$ cat src/rtl/seg_scan_display.sv
// Hex display controller: static all-digit segment bus plus a scanned single-digit bus.
// Optional per-digit blinking is compiled in with `define SEG_BLINK_EN.
module seg_scan_display #(
  parameter int NUM_DIGITS = 8,
  parameter int SCAN_DIV   = 50000,
  parameter int BLINK_DIV  = 12500000
) (
  input  logic                      clock,
  input  logic                      reset,
  input  logic                      wr_en,
  input  logic [4*NUM_DIGITS-1:0]   wr_data,
  input  logic                      lz_en,
`ifdef SEG_BLINK_EN
  input  logic [NUM_DIGITS-1:0]     blink_mask,
`endif
  output logic [7*NUM_DIGITS-1:0]   seg_all,
  output logic [6:0]                seg,
  output logic [NUM_DIGITS-1:0]     digit_sel
);

  localparam int PW = (SCAN_DIV > 1) ? $clog2(SCAN_DIV) : 1;
  localparam int IW = (NUM_DIGITS > 1) ? $clog2(NUM_DIGITS) : 1;
  localparam logic [PW-1:0] P_LAST = PW'(SCAN_DIV - 1);
  localparam logic [IW-1:0] I_LAST = IW'(NUM_DIGITS - 1);

  logic [4*NUM_DIGITS-1:0] value_reg;
  logic [PW-1:0]           pre;
  logic [IW-1:0]           idx;
  logic [NUM_DIGITS-1:0]   lz_blank;
  logic [NUM_DIGITS-1:0]   hide;
  logic [6:0]              dig_seg [NUM_DIGITS];
  logic [7*NUM_DIGITS-1:0] seg_all_d;

  function automatic logic [6:0] decode(input logic [3:0] n);
    logic [6:0] s;
    s = 7'h7F;
    unique case (n)
      4'h0: s = 7'h40;
      4'h1: s = 7'h79;
      4'h2: s = 7'h24;
      4'h3: s = 7'h30;
      4'h4: s = 7'h19;
      4'h5: s = 7'h12;
      4'h6: s = 7'h02;
      4'h7: s = 7'h78;
      4'h8: s = 7'h00;
      4'h9: s = 7'h10;
      4'hA: s = 7'h08;
      4'hB: s = 7'h03;
      4'hC: s = 7'h46;
      4'hD: s = 7'h21;
      4'hE: s = 7'h06;
      4'hF: s = 7'h0E;
    endcase
    return s;
  endfunction

  always_ff @(posedge clock or posedge reset) begin
    if (reset) begin
      value_reg <= '0;
    end else if (wr_en) begin
      value_reg <= wr_data;
    end
  end

  always_ff @(posedge clock or posedge reset) begin
    if (reset) begin
      pre <= '0;
      idx <= '0;
    end else if (pre == P_LAST) begin
      pre <= '0;
      idx <= (idx == I_LAST) ? '0 : idx + 1'b1;
    end else begin
      pre <= pre + 1'b1;
    end
  end

  // Walk from the top digit down; a digit blanks while all higher nibbles are zero.
  always_comb begin
    logic zr;
    zr       = 1'b1;
    lz_blank = '0;
    for (int k = NUM_DIGITS - 1; k >= 0; k--) begin
      zr          = zr & (value_reg[4*k +: 4] == 4'h0);
      lz_blank[k] = lz_en & zr & (k != 0);
    end
  end

`ifdef SEG_BLINK_EN
  localparam int BW = (BLINK_DIV > 1) ? $clog2(BLINK_DIV) : 1;
  localparam logic [BW-1:0] B_LAST = BW'(BLINK_DIV - 1);

  logic [BW-1:0] blink_cnt;
  logic          blink_phase;

  always_ff @(posedge clock or posedge reset) begin
    if (reset) begin
      blink_cnt   <= '0;
      blink_phase <= 1'b0;
    end else if (blink_cnt == B_LAST) begin
      blink_cnt   <= '0;
      blink_phase <= ~blink_phase;
    end else begin
      blink_cnt <= blink_cnt + 1'b1;
    end
  end

  assign hide = lz_blank | (blink_mask & {NUM_DIGITS{blink_phase}});
`else
  assign hide = lz_blank;
`endif

  always_comb begin
    seg_all_d = '1;
    for (int k = 0; k < NUM_DIGITS; k++) begin
      dig_seg[k] = hide[k] ? 7'h7F : decode(value_reg[4*k +: 4]);
      seg_all_d[7*k +: 7] = dig_seg[k];
    end
  end

  // Both buses read the same pre-edge value_reg, so a write coinciding
  // with an idx advance is visible on the newly selected digit at once.
  always_ff @(posedge clock or posedge reset) begin
    if (reset) begin
      seg_all   <= '1;
      seg       <= 7'h7F;
      digit_sel <= '1;
    end else begin
      seg_all   <= seg_all_d;
      seg       <= dig_seg[idx];
      digit_sel <= ~(NUM_DIGITS'(1) << idx);
    end
  end

endmodule

$ cat config.mk
export PLATFORM = asap7
export DESIGN_NAME = seg_scan_display
export DESIGN_NICKNAME = d
export VERILOG_FILES = /design/src/rtl/seg_scan_display.sv
export SDC_FILE = /design/constraint.sdc
export NUM_CORES = 1
export LEC_CHECK = 0
export BUFFER_PORTS_ARGS = -buffer_cell BUFx4_ASAP7_75t_R
export CORE_ASPECT_RATIO = 1.1
export CORE_MARGIN = 1
export CORE_UTILIZATION = 53
export CORNER = TC
export DETAILED_ROUTE_END_ITERATION = 7
export PLACE_DENSITY = 0.89
export SLEW_MARGIN = 30
export SYNTH_ARGS = -nofsm -noshare
export SYNTH_HDL_FRONTEND = slang
export SYNTH_SLANG_ARGS = --single-unit
$ cat constraint.sdc
# times in ps, capacitances in fF
create_clock -name clock -period 610 [get_ports clock]
set_input_delay 61 -clock clock [delete_from_list [all_inputs] [get_ports clock]]
set_output_delay 61 -clock clock [all_outputs]
set_load 5 [all_outputs]
==> results of run 1 <==
-- cell type report --
class                      count  share of cell area
inverter                     120              0.0444
timing repair buffer         111               0.100
tap                          104              0.0253
clock buffer                  26              0.0364
tie                          122              0.0446
clock inverter                 6             0.00378
sequential                   122               0.386
multi-input combinational    415               0.359
-- cells in the mapped netlist (6+ instances only) --
| cell type | count |
|---|---|
| AND3x1 | 41 |
| XNOR2x2 | 12 |
| AO22x1 | 7 |
| OR3x1 | 24 |
| AO32x1 | 17 |
| OR4x1 | 14 |
| XOR2x2 | 6 |
| AO221x1 | 12 |
| DFFASRHQNx1 | 122 |
| AND4x1 | 15 |
| OA211x2 | 10 |
| NAND2x1 | 41 |
| AND2x2 | 34 |
| OR2x2 | 12 |
| OAI21x1 | 7 |
| AO21x1 | 55 |
| OA21x2 | 48 |
| NOR2x1 | 32 |
| INVx1 | 120 |
| BUFx2 | 56 |
-- metal layers --
metal  GRT usage  wire length, um
M7             0                0
M6             0                7
M5        0.0284               69
M4        0.0329              259
M3         0.197             1000
M2         0.225              623
-- power breakdown --
| part | switching [mW] | internal (mW) | leakage [nW] |
|---|---|---|---|
| combinational | 0.0933 | 0.0838 | 58.5 |
| clock | 0.0941 | 0.145 | 6.71 |
| sequential | 0.0267 | 0.213 | 21.1 |
| total | 0.214 | 0.442 | 86.2 |
-- stage by stage --
step                worst slack (ps)  instances  hold WS (ps)
floorplan                        251        837          55.5
global placement                 215        991          56.9
detailed placement               210        993          59.6
CTS                              203       1026          5.68
global route                     188       1026          2.04
finish                           195       1026          7.20
-- worst max-delay path by stage --
stage	startpoint	endpoint	slack, ps	cells after the start
floorplan	pre[0]	pre[14]	251	6
global placement	value_reg[28]	seg[3]	215	6
detailed placement	value_reg[28]	seg[3]	210	6
CTS	value_reg[28]	seg[3]	203	6
global route	value_reg[28]	seg[3]	188	6
finish	value_reg[28]	seg[3]	195	6
-- critical path: stages (launching register included) --
cell and delay (ps):
DFFASRHQNx1 112, AND5x2 66, AND5x2 59, AND3x1 62, OA211x2 46, OA211x2 29, OR4x1 16
-- logic make-up after synthesis --
| logic type | count (synthesis) |
|---|---|
| AOI/OAI and AO/OA | 174 |
| buffers and inverters | 178 |
| other | 1 |
| and+or+nand+nor | 219 |
| adders and majority gates | 4 |
| DFF | 122 |
| xor gates and xnor gates | 18 |
==> impl_metrics.csv, run 1 <==
group,metric,value,unit
clock_tree,clk_path_buf_depth,2,
detailed_routing,ant_nets,0,
floorplan,fp.dieW,15.0,um
sta,tns,0,ps
power,vdd.ir_drop.worst,1.87,mV
sta,setup_viol,0,
min_path,whs_path_depth,2,
critical_path,end_kind,"flip-flop",
sta,rsz0062_at_grt,"no",
place,postPlaceCellArea,115,um2
clock_tree,clkSinkCount,122,
min_path,hp-class,"primary input to flip-flop",
power,total_power,0.657,mW
critical_path,critPathMaxFanout,15,
critical_path,crit_path_start_kind,"flip-flop",
layout,multi_input_area,42.9,um2
detailed_routing,wl_per_cell,1.91,um
min_path,min-delay-start,"wr_data[0]",
layout,antenna_cells,0,
sta,period_minus_slack,415,ps
sta,worst_pin_slew,148,ps
detailed_routing,drtIter0Drc,262,
synthesis,synth-simple-area-share,0.204,
critical_path,cp_data_required_time,673,ps
sta,hold_violations,0,
synthesis,ys_warn_count,1,
global_routing,grt_pass1_vias,6171,
critical_path,critical_path_class,"flip-flop to flip-flop",
layout,drive_above_1_share,0.307,
clock_tree,ctsHtreeMaxLevel,4,
synthesis,synth.top_cell.area_share,0.468,
synthesis,async_flop_share,1.00,
synthesis,yosysSeqAreaShare,0.468,
floorplan,rows,52,
synthesis,syn_area,98.7,um2
clock_tree,postCtsSetupRepairBufs,0,
clock_tree,cts.clk_slew.worst_paths,15,ps
critical_path,critPathArrivalTime,478,ps
sta,fmax,2410,MHz
sta,drv_slew,0,
clock_tree,cts_resized,0,
clock_tree,cts_root_buf,"BUFx4",
floorplan,initial_core_util,0.543,
synthesis,ys_ff_latch,122,
global_routing,grt_usage,0.0985,
clock_tree,clock_latency,84,ps
power,power_density,5490,nW/um2
power,p_leak,86.2,nW
min_path,hold_end,"value_reg[0]",
detailed_routing,wl,1960,um
synthesis,yosysTopAreaCell,"DFFASRHQNx1",
critical_path,r2r-end,"seg[3]",
layout,nets,945,
synthesis,synth-main-ff-cell,"DFFASRHQNx1",
synthesis,synth_comb_area_leader,"simple AND/OR/NAND/NOR gates",
place,io_buffers,106,
synthesis,synth-compound-area-share,0.196,
critical_path,ff2ff_path_depth,6,
global_routing,grt_pass1_wl,3090,um
flow_run,maxCapViolCount,0,
outcome,status,"complete, no violations",
clock_tree,hold_buffers,1,
layout,final_area,120,um2
floorplan,die_area,245,um2
place,gp_congestion,0.607,
layout,nFillCells,863,
global_routing,grt-ovfl-total,0,
sta,max_slew_margin,0.536,
critical_path,r2r-start,"value_reg[28]",
synthesis,syn_avg_cell_area,0.138,um2
detailed_routing,drc,0,
synthesis,ys_types,35,
floorplan,ios,107,
clock_tree,cts_buffers,17,
sta,fin_skew,5.56,ps
synthesis,synth_xor_area_frac,0.0292,
synthesis,synthAdderAreaFrac,0.00532,
layout,layout_common_cells,"DFFASRHQNx1 (122), TIEHIx1 (122), INVx1 (118)",
detailed_routing,via_count,7064,
detailed_routing,dr.pass1.iters,4,
layout,area.growth.synth_to_final,21.2,%
floorplan,die_y,16.3,um
critical_path,regToRegSetupSlack,195,ps
place,place_hpwl,1500,um
layout,utilization,0.658,
detailed_routing,viasPerCell,6.88,
global_routing,grt_max_degree,41,
synthesis,synthTopCellsByArea,"DFFASRHQNx1 (47%), INVx1 (5.3%), OA21x2 (5.0%), AO21x1 (4.9%), BUFx2 (4.1%)",
floorplan,core,182,um2
synthesis,syn_inst,716,
layout,largest_register_ffs,56,
layout,ff_latch_area,46.2,um2
clock_tree,cts_tree,"done",
sta,finalCritPeriodShare,0.680,
Note: power is estimated with default switching activity, not from simulation.
==> run 2: changes to the inputs <==
CORE_UTILIZATION = 55   (was 53)
PLACE_DENSITY = 0.88   (was 0.89)
clock period = 386 ps   (was 610 ps; I/O delays follow)
==> run 2 against run 1 <==
Against the previous run: combinational power up 79%; die area fell by 3.2%; first-iteration DRC count fell by 3.8%; core utilization increased by 6.4 points; fmax rose by 13%; sequential share of layout area fell by 2.1 points; power up 67%; final cell count grew 8.7%; via count up 9.5%; sequential cell count is the same.
==> impl_metrics.csv, run 2 (synthesis gave the netlist of run 1 again) <==
group,metric,value,unit
layout,layout_common_cells,"DFFASRHQNx1 (122), TIEHIx1 (122), INVx1 (118)",
power,p_leak,93.9,nW
power,swShare,0.321,
sta,setup_ws,18.5,ps
power,internal_power,0.745,mW
floorplan,ios,107,
floorplan,die_area,237,um2
sta,fmax,2720,MHz
layout,drive_above_1_share,0.369,
sta,drv_slew,0,
critical_path,critPathArrivalTime,431,ps
flow_run,maxCapViolCount,0,
detailed_routing,dr_wl_m3,1100,um
clock_tree,ctsHtreeMaxLevel,4,
layout,antenna_cells,0,
floorplan,rows,51,
detailed_routing,viasPerCell,6.94,
critical_path,critical_path_class,"flip-flop to flip-flop",
clock_tree,cts_buffers,17,
critical_path,path_buf_inv,0,
critical_path,slowest_delay,74,ps
detailed_routing,dr.pass1.iters,4,
critical_path,critPathMaxFanout,4,
global_routing,grt_pass1_vias,6860,
critical_path,crit_chain,"OR4x1 > OR5x1 > OR5x1 > OR3x1 > XOR2x2 > AND2x2",
layout,largest_register_ffs,56,
sta,period_minus_slack,368,ps
power,power_density,8660,nW/um2
sta,tns,0,ps
sta,fin_skew,6.07,ps
global_routing,grt_pass1_wl,3270,um
detailed_routing,via_count,7735,
floorplan,initial_core_util,0.563,
critical_path,crit_path_start_kind,"flip-flop",
detailed_routing,drtIter0Drc,252,
clock_tree,cts_tree,"done",
place,dp_slack,27.6,ps
critical_path,cp_data_required_time,449,ps
power,seqPwrFrac,0.329,
layout,area.growth.synth_to_final,28.3,%
sta,max_slew_margin,0.418,
clock_tree,clk_path_buf_depth,2,
outcome,status,"complete, no violations",
place,io_buffers,106,
detailed_routing,drc,0,
sta,worst_pin_slew,186,ps
critical_path,end_kind,"flip-flop",
critical_path,cp_top_family,"simple AND/OR/NAND/NOR gates",
detailed_routing,wl_m4,276,um
power,p_sw,0.352,mW
clock_tree,clkSinkCount,122,
global_routing,grt_usage,0.108,
critical_path,path_common_cell,"OR5x1",
floorplan,core,175,um2
power,pwr-share-comb,0.289,
global_routing,grt-ovfl-total,0,
clock_tree,clock_latency,85,ps
detailed_routing,routedLengthm2,630,um
place,gp_congestion,0.613,
sta,rsz0062_at_grt,"no",
power,clkPwrFrac,0.382,
clock_tree,cts_root_buf,"BUFx4",
sta,finalCritPeriodShare,0.952,
floorplan,die_y,16.1,um
sta,setup_viol,0,
global_routing,grt_max_degree,53,
sta,hold_violations,0,
detailed_routing,wl_per_cell,1.88,um
min_path,hp-class,"primary input to async pin",
critical_path,slowest_stage,"DFFASRHQNx1",
floorplan,fp.dieW,14.8,um
clock_tree,cts.clk_slew.worst_paths,14,ps
layout,nets,1036,
detailed_routing,wl,2090,um
detailed_routing,ant_nets,0,
place,place_hpwl,1500,um
clock_tree,postCtsSetupRepairBufs,0,
power,vdd.ir_drop.worst,3.79,mV
==> run 2: changes by cell type in the layout (fill, tap and decap cells not counted) <==
cell,change
INVx4,+3
INVx5,+1
INVx3,-3
BUFx3,+26
BUFx2,+60
BUFx6f,+2
BUFx24,-2
BUFx10,+4
==> run 2: power by group through the flow <==
| stage | Combinational, mW | Clock, mW | Sequential [mW] |
|---|---|---|---|
| CTS | 0.312 | 0.421 | 0.361 |
| global placement | 0.302 | 0 | 0.366 |
| detailed placement | 0.303 | 0 | 0.367 |
| floorplan | 0.235 | 0 | 0.356 |
| global route | 0.329 | 0.433 | 0.363 |
| finish | 0.317 | 0.419 | 0.361 |
==> run 2: final cells by class <==
cell class	count	area, um2
clock buffers	25	4.81
flip-flops and latches	122	46.2
well taps	102	2.97
tie cells	122	5.34
fillers	823	48.9
multi-input cells	415	42.9
repair buffers	202	18.4
inverters	120	5.31
clock inverters	7	0.598
==> run 2: path summary, 6_finish.rpt <==
check | cells past startpoint | from | slack, ps | endpoint
max in group asynchronous | 4 | reset | 249 | seg[6]
min | 3 | reset | 9 | idx[2]
min in group clock | 3 | wr_en | 12 | value_reg[24]
max reg2reg | 6 | pre[1] | 18 | pre[14]
min reg2reg | 1 | pre[0] | 69 | pre[0]
max | 6 | pre[1] | 18 | pre[14]
==> run 2: worst reg2reg max path, stage by stage, from the launching register on <==
cell and delay, ps:
DFFASRHQNx1 74, OR4x1 55, OR5x1 56, OR5x1 61
OR3x1 45, XOR2x2 39, AND2x2 19
==> run 2: routing by layer <==
layer | up-vias | global-route usage | share of wire
M6 | 0 | 0 | 0
M1 | 2838 | - | -
M3 | 635 | 0.221 | 0.53
M7 | - | 0 | 0
M5 | 2 | 0.0331 | 0.039
M4 | 96 | 0.0382 | 0.13
M2 | 4164 | 0.236 | 0.30
==> run 2: stage by stage <==
step	instance area, um2	hold WS, ps	power (mW)	cells	util
2_1_floorplan	104	49.1	0.591	837	-
3_3_place_gp	116	67.5	0.668	1017	0.663
3_5_place_dp	116	69.0	0.670	1017	0.663
4_1_cts	125	0.00479	1.09	1095	0.713
5_1_grt	127	10.2	1.13	1115	0.722
6_report	127	9.42	1.10	1115	0.722
==> run 2: timing repair <==
action	4_1_cts	5_1_grt
endpoints found under the hold margin	55	20
resized for setup	0	0
endpoints found under the setup margin	0	0
hold buffers	46	20
==> run 3: changes to the inputs <==
CELL_PAD_IN_SITES_DETAIL_PLACEMENT = 2   (was default)
CELL_PAD_IN_SITES_GLOBAL_PLACEMENT = 2   (was default)
CORE_UTILIZATION = 39   (was 55)
PLACE_DENSITY = 0.92   (was 0.88)
==> run 3 against run 2 <==
Against the previous run: worst setup slack gained 6.2 ps; register-to-register slack gained 6 ps; wire length grew 27%; core utilization shrank 21 points; hold slack gained 6.6 ps; sequential cell count is the same; sequential power is essentially flat; global-route usage shrank 0.69 points; critical path depth is the same; via count grew 0.61%; final cell count grew 1.9%; critical endpoint unchanged; largest power group unchanged.
==> impl_metrics.csv, run 3 (synthesis gave the netlist of run 1 again) <==
group,metric,value,unit
floorplan,rows,61,
clock_tree,cts_root_buf,"BUFx4",
power,p_sw,0.366,mW
outcome,status,"complete, no violations",
floorplan,initial_core_util,0.396,
detailed_routing,ant_nets,0,
global_routing,grt_usage,0.101,
critical_path,end_kind,"flip-flop",
clock_tree,cts_tree,"done",
detailed_routing,wl_m4,202,um
detailed_routing,via_count,7782,
detailed_routing,wl_per_cell,2.35,um
sta,finalCritPeriodShare,0.936,
sta,worst_pin_slew,153,ps
min_path,hp-class,"primary input to flip-flop",
sta,drv_slew,0,
layout,nFillCells,1642,
power,seqPwrFrac,0.334,
flow_run,maxCapViolCount,0,
sta,fin_skew,7.08,ps
global_routing,grt_pass1_vias,7508,
detailed_routing,drtIter0Drc,187,
sta,tns,0,ps
floorplan,fp.dieW,17.2,um
layout,antenna_cells,0,
power,internal_power,0.718,mW
detailed_routing,routedLengthm2,943,um
layout,largest_register_ffs,56,
clock_tree,cts_buffers,17,
floorplan,die_area,321,um2
place,gp_congestion,0.583,
power,vdd.ir_drop.worst,3.18,mV
detailed_routing,viasPerCell,6.85,
place,io_buffers,106,
detailed_routing,dr.pass1.iters,4,
floorplan,ios,107,
layout,final_cells,1136,
power,pwr-share-comb,0.300,
power,power_density,8540,nW/um2
place,place_hpwl,1800,um
clock_tree,clk_path_buf_depth,2,
detailed_routing,wl,2670,um
sta,hold_violations,0,
sta,rsz0062_at_grt,"no",
global_routing,grt_pass1_wl,4100,um
critical_path,critPathMaxFanout,4,
clock_tree,clock_latency,86,ps
clock_tree,ctsHtreeMaxLevel,4,
critical_path,cp_data_required_time,450,ps
critical_path,critPathArrivalTime,425,ps
place,dp.cells,1037,
layout,drive_above_1_share,0.370,
floorplan,die_y,18.7,um
power,p_leak,93.4,nW
layout,layout_common_cells,"DFFASRHQNx1 (122), TIEHIx1 (122), INVx1 (118)",
layout,nets,1037,
power,clkPwrFrac,0.366,
global_routing,grt-ovfl-total,0,
layout,area.growth.synth_to_final,28.6,%
power,swShare,0.338,
sta,max_slew_margin,0.522,
floorplan,core,249,um2
critical_path,critical_path_class,"flip-flop to flip-flop",
sta,fmax,2770,MHz
sta,setup_viol,0,
clock_tree,clkSinkCount,122,
global_routing,grt_max_degree,48,
detailed_routing,dr_wl_m3,1410,um
sta,period_minus_slack,361,ps
detailed_routing,drc,0,
clock_tree,cts.clk_slew.worst_paths,16,ps
critical_path,crit_path_start_kind,"flip-flop",
clock_tree,cts_resized,0,
-- run 3: changes by cell type in the layout (fill, tap and decap cells not counted) --
cell / before / now
BUFx10: 21 / 18
BUFx2: 67 / 69
BUFx3: 27 / 26
BUFx6f: 3 / 4
INVx3: 2 / 5
INVx4: 5 / 3
INVx5: 1 / 2
-- run 3: area by class of cell --
class,count,area [um2],share of cell area
Tie cell,122,5.34,0.0420
Inverter,120,5.31,0.0418
Tap cell,122,3.56,0.0280
Sequential cell,122,46.2,0.364
Clock buffer,23,4.27,0.0337
Multi-Input combinational cell,415,42.9,0.338
Timing Repair Buffer,203,18.6,0.146
Clock inverter,9,0.744,0.00586
-- run 3: metrics by stage --
stage / instance area [um2] / hold WS [ps] / power (mW) / setup slack, ps / utilization
detailed placement: 117 / 69.3 / 0.677 / 28.4 / 0.470
finish: 127 / 16.0 / 1.08 / 24.7 / 0.510
CTS: 126 / 0.256 / 1.08 / 23.0 / 0.506
global placement: 117 / 67.7 / 0.673 / 33.7 / 0.470
floorplan: 104 / 49.1 / 0.591 / 26.9 / -
global route: 127 / 11.3 / 1.11 / 15.6 / 0.510
-- run 3: worst max-delay path, cell delays in order (launching register included) --
cell and delay (ps):
DFFASRHQNx1 72, OR4x1 53, OR5x1 54, OR5x1 60
OR3x1 45, XOR2x2 39, AND2x2 19
-- run 3: repair_timing --
item                                   in CTS  in global routing
setup buffers                               0                  0
endpoints found under the hold margin      50                 14
hold buffers                               54                 13
-- run 3: worst paths after layout --
check                            start       endpoint  slack [ps]  cells past startpoint
setup / recovery                pre[1]        pre[14]          25                      6
hold / removal             wr_data[12]  value_reg[12]          16                      4
setup reg to reg                pre[1]        pre[14]          25                      6
hold reg to reg                 pre[0]         pre[0]          68                      1
max in group asynchronous        reset    seg_all[49]         215                      5
min in group asynchronous        reset   value_reg[7]          17                      4
-- run 3: routing by layer --
| metal | part of all wire | global-route usage | up-vias |
|---|---|---|---|
| M4 | 0.076 | 0.0226 | 95 |
| M7 | 0 | 0 | - |
| M1 | - | - | 2840 |
| M2 | 0.35 | 0.218 | 4383 |
| M6 | 0 | 0 | 0 |
| M3 | 0.53 | 0.217 | 464 |
| M5 | 0.039 | 0.0327 | 0 |
-- run 3: power by group through the flow --
stage	combinational [mW]	clock [mW]	sequential (mW)
6_report	0.325	0.396	0.362
3_3_place_gp	0.305	0	0.367
4_1_cts	0.320	0.399	0.362
3_5_place_dp	0.309	0	0.368
5_1_grt	0.338	0.412	0.364
2_1_floorplan	0.235	0	0.356
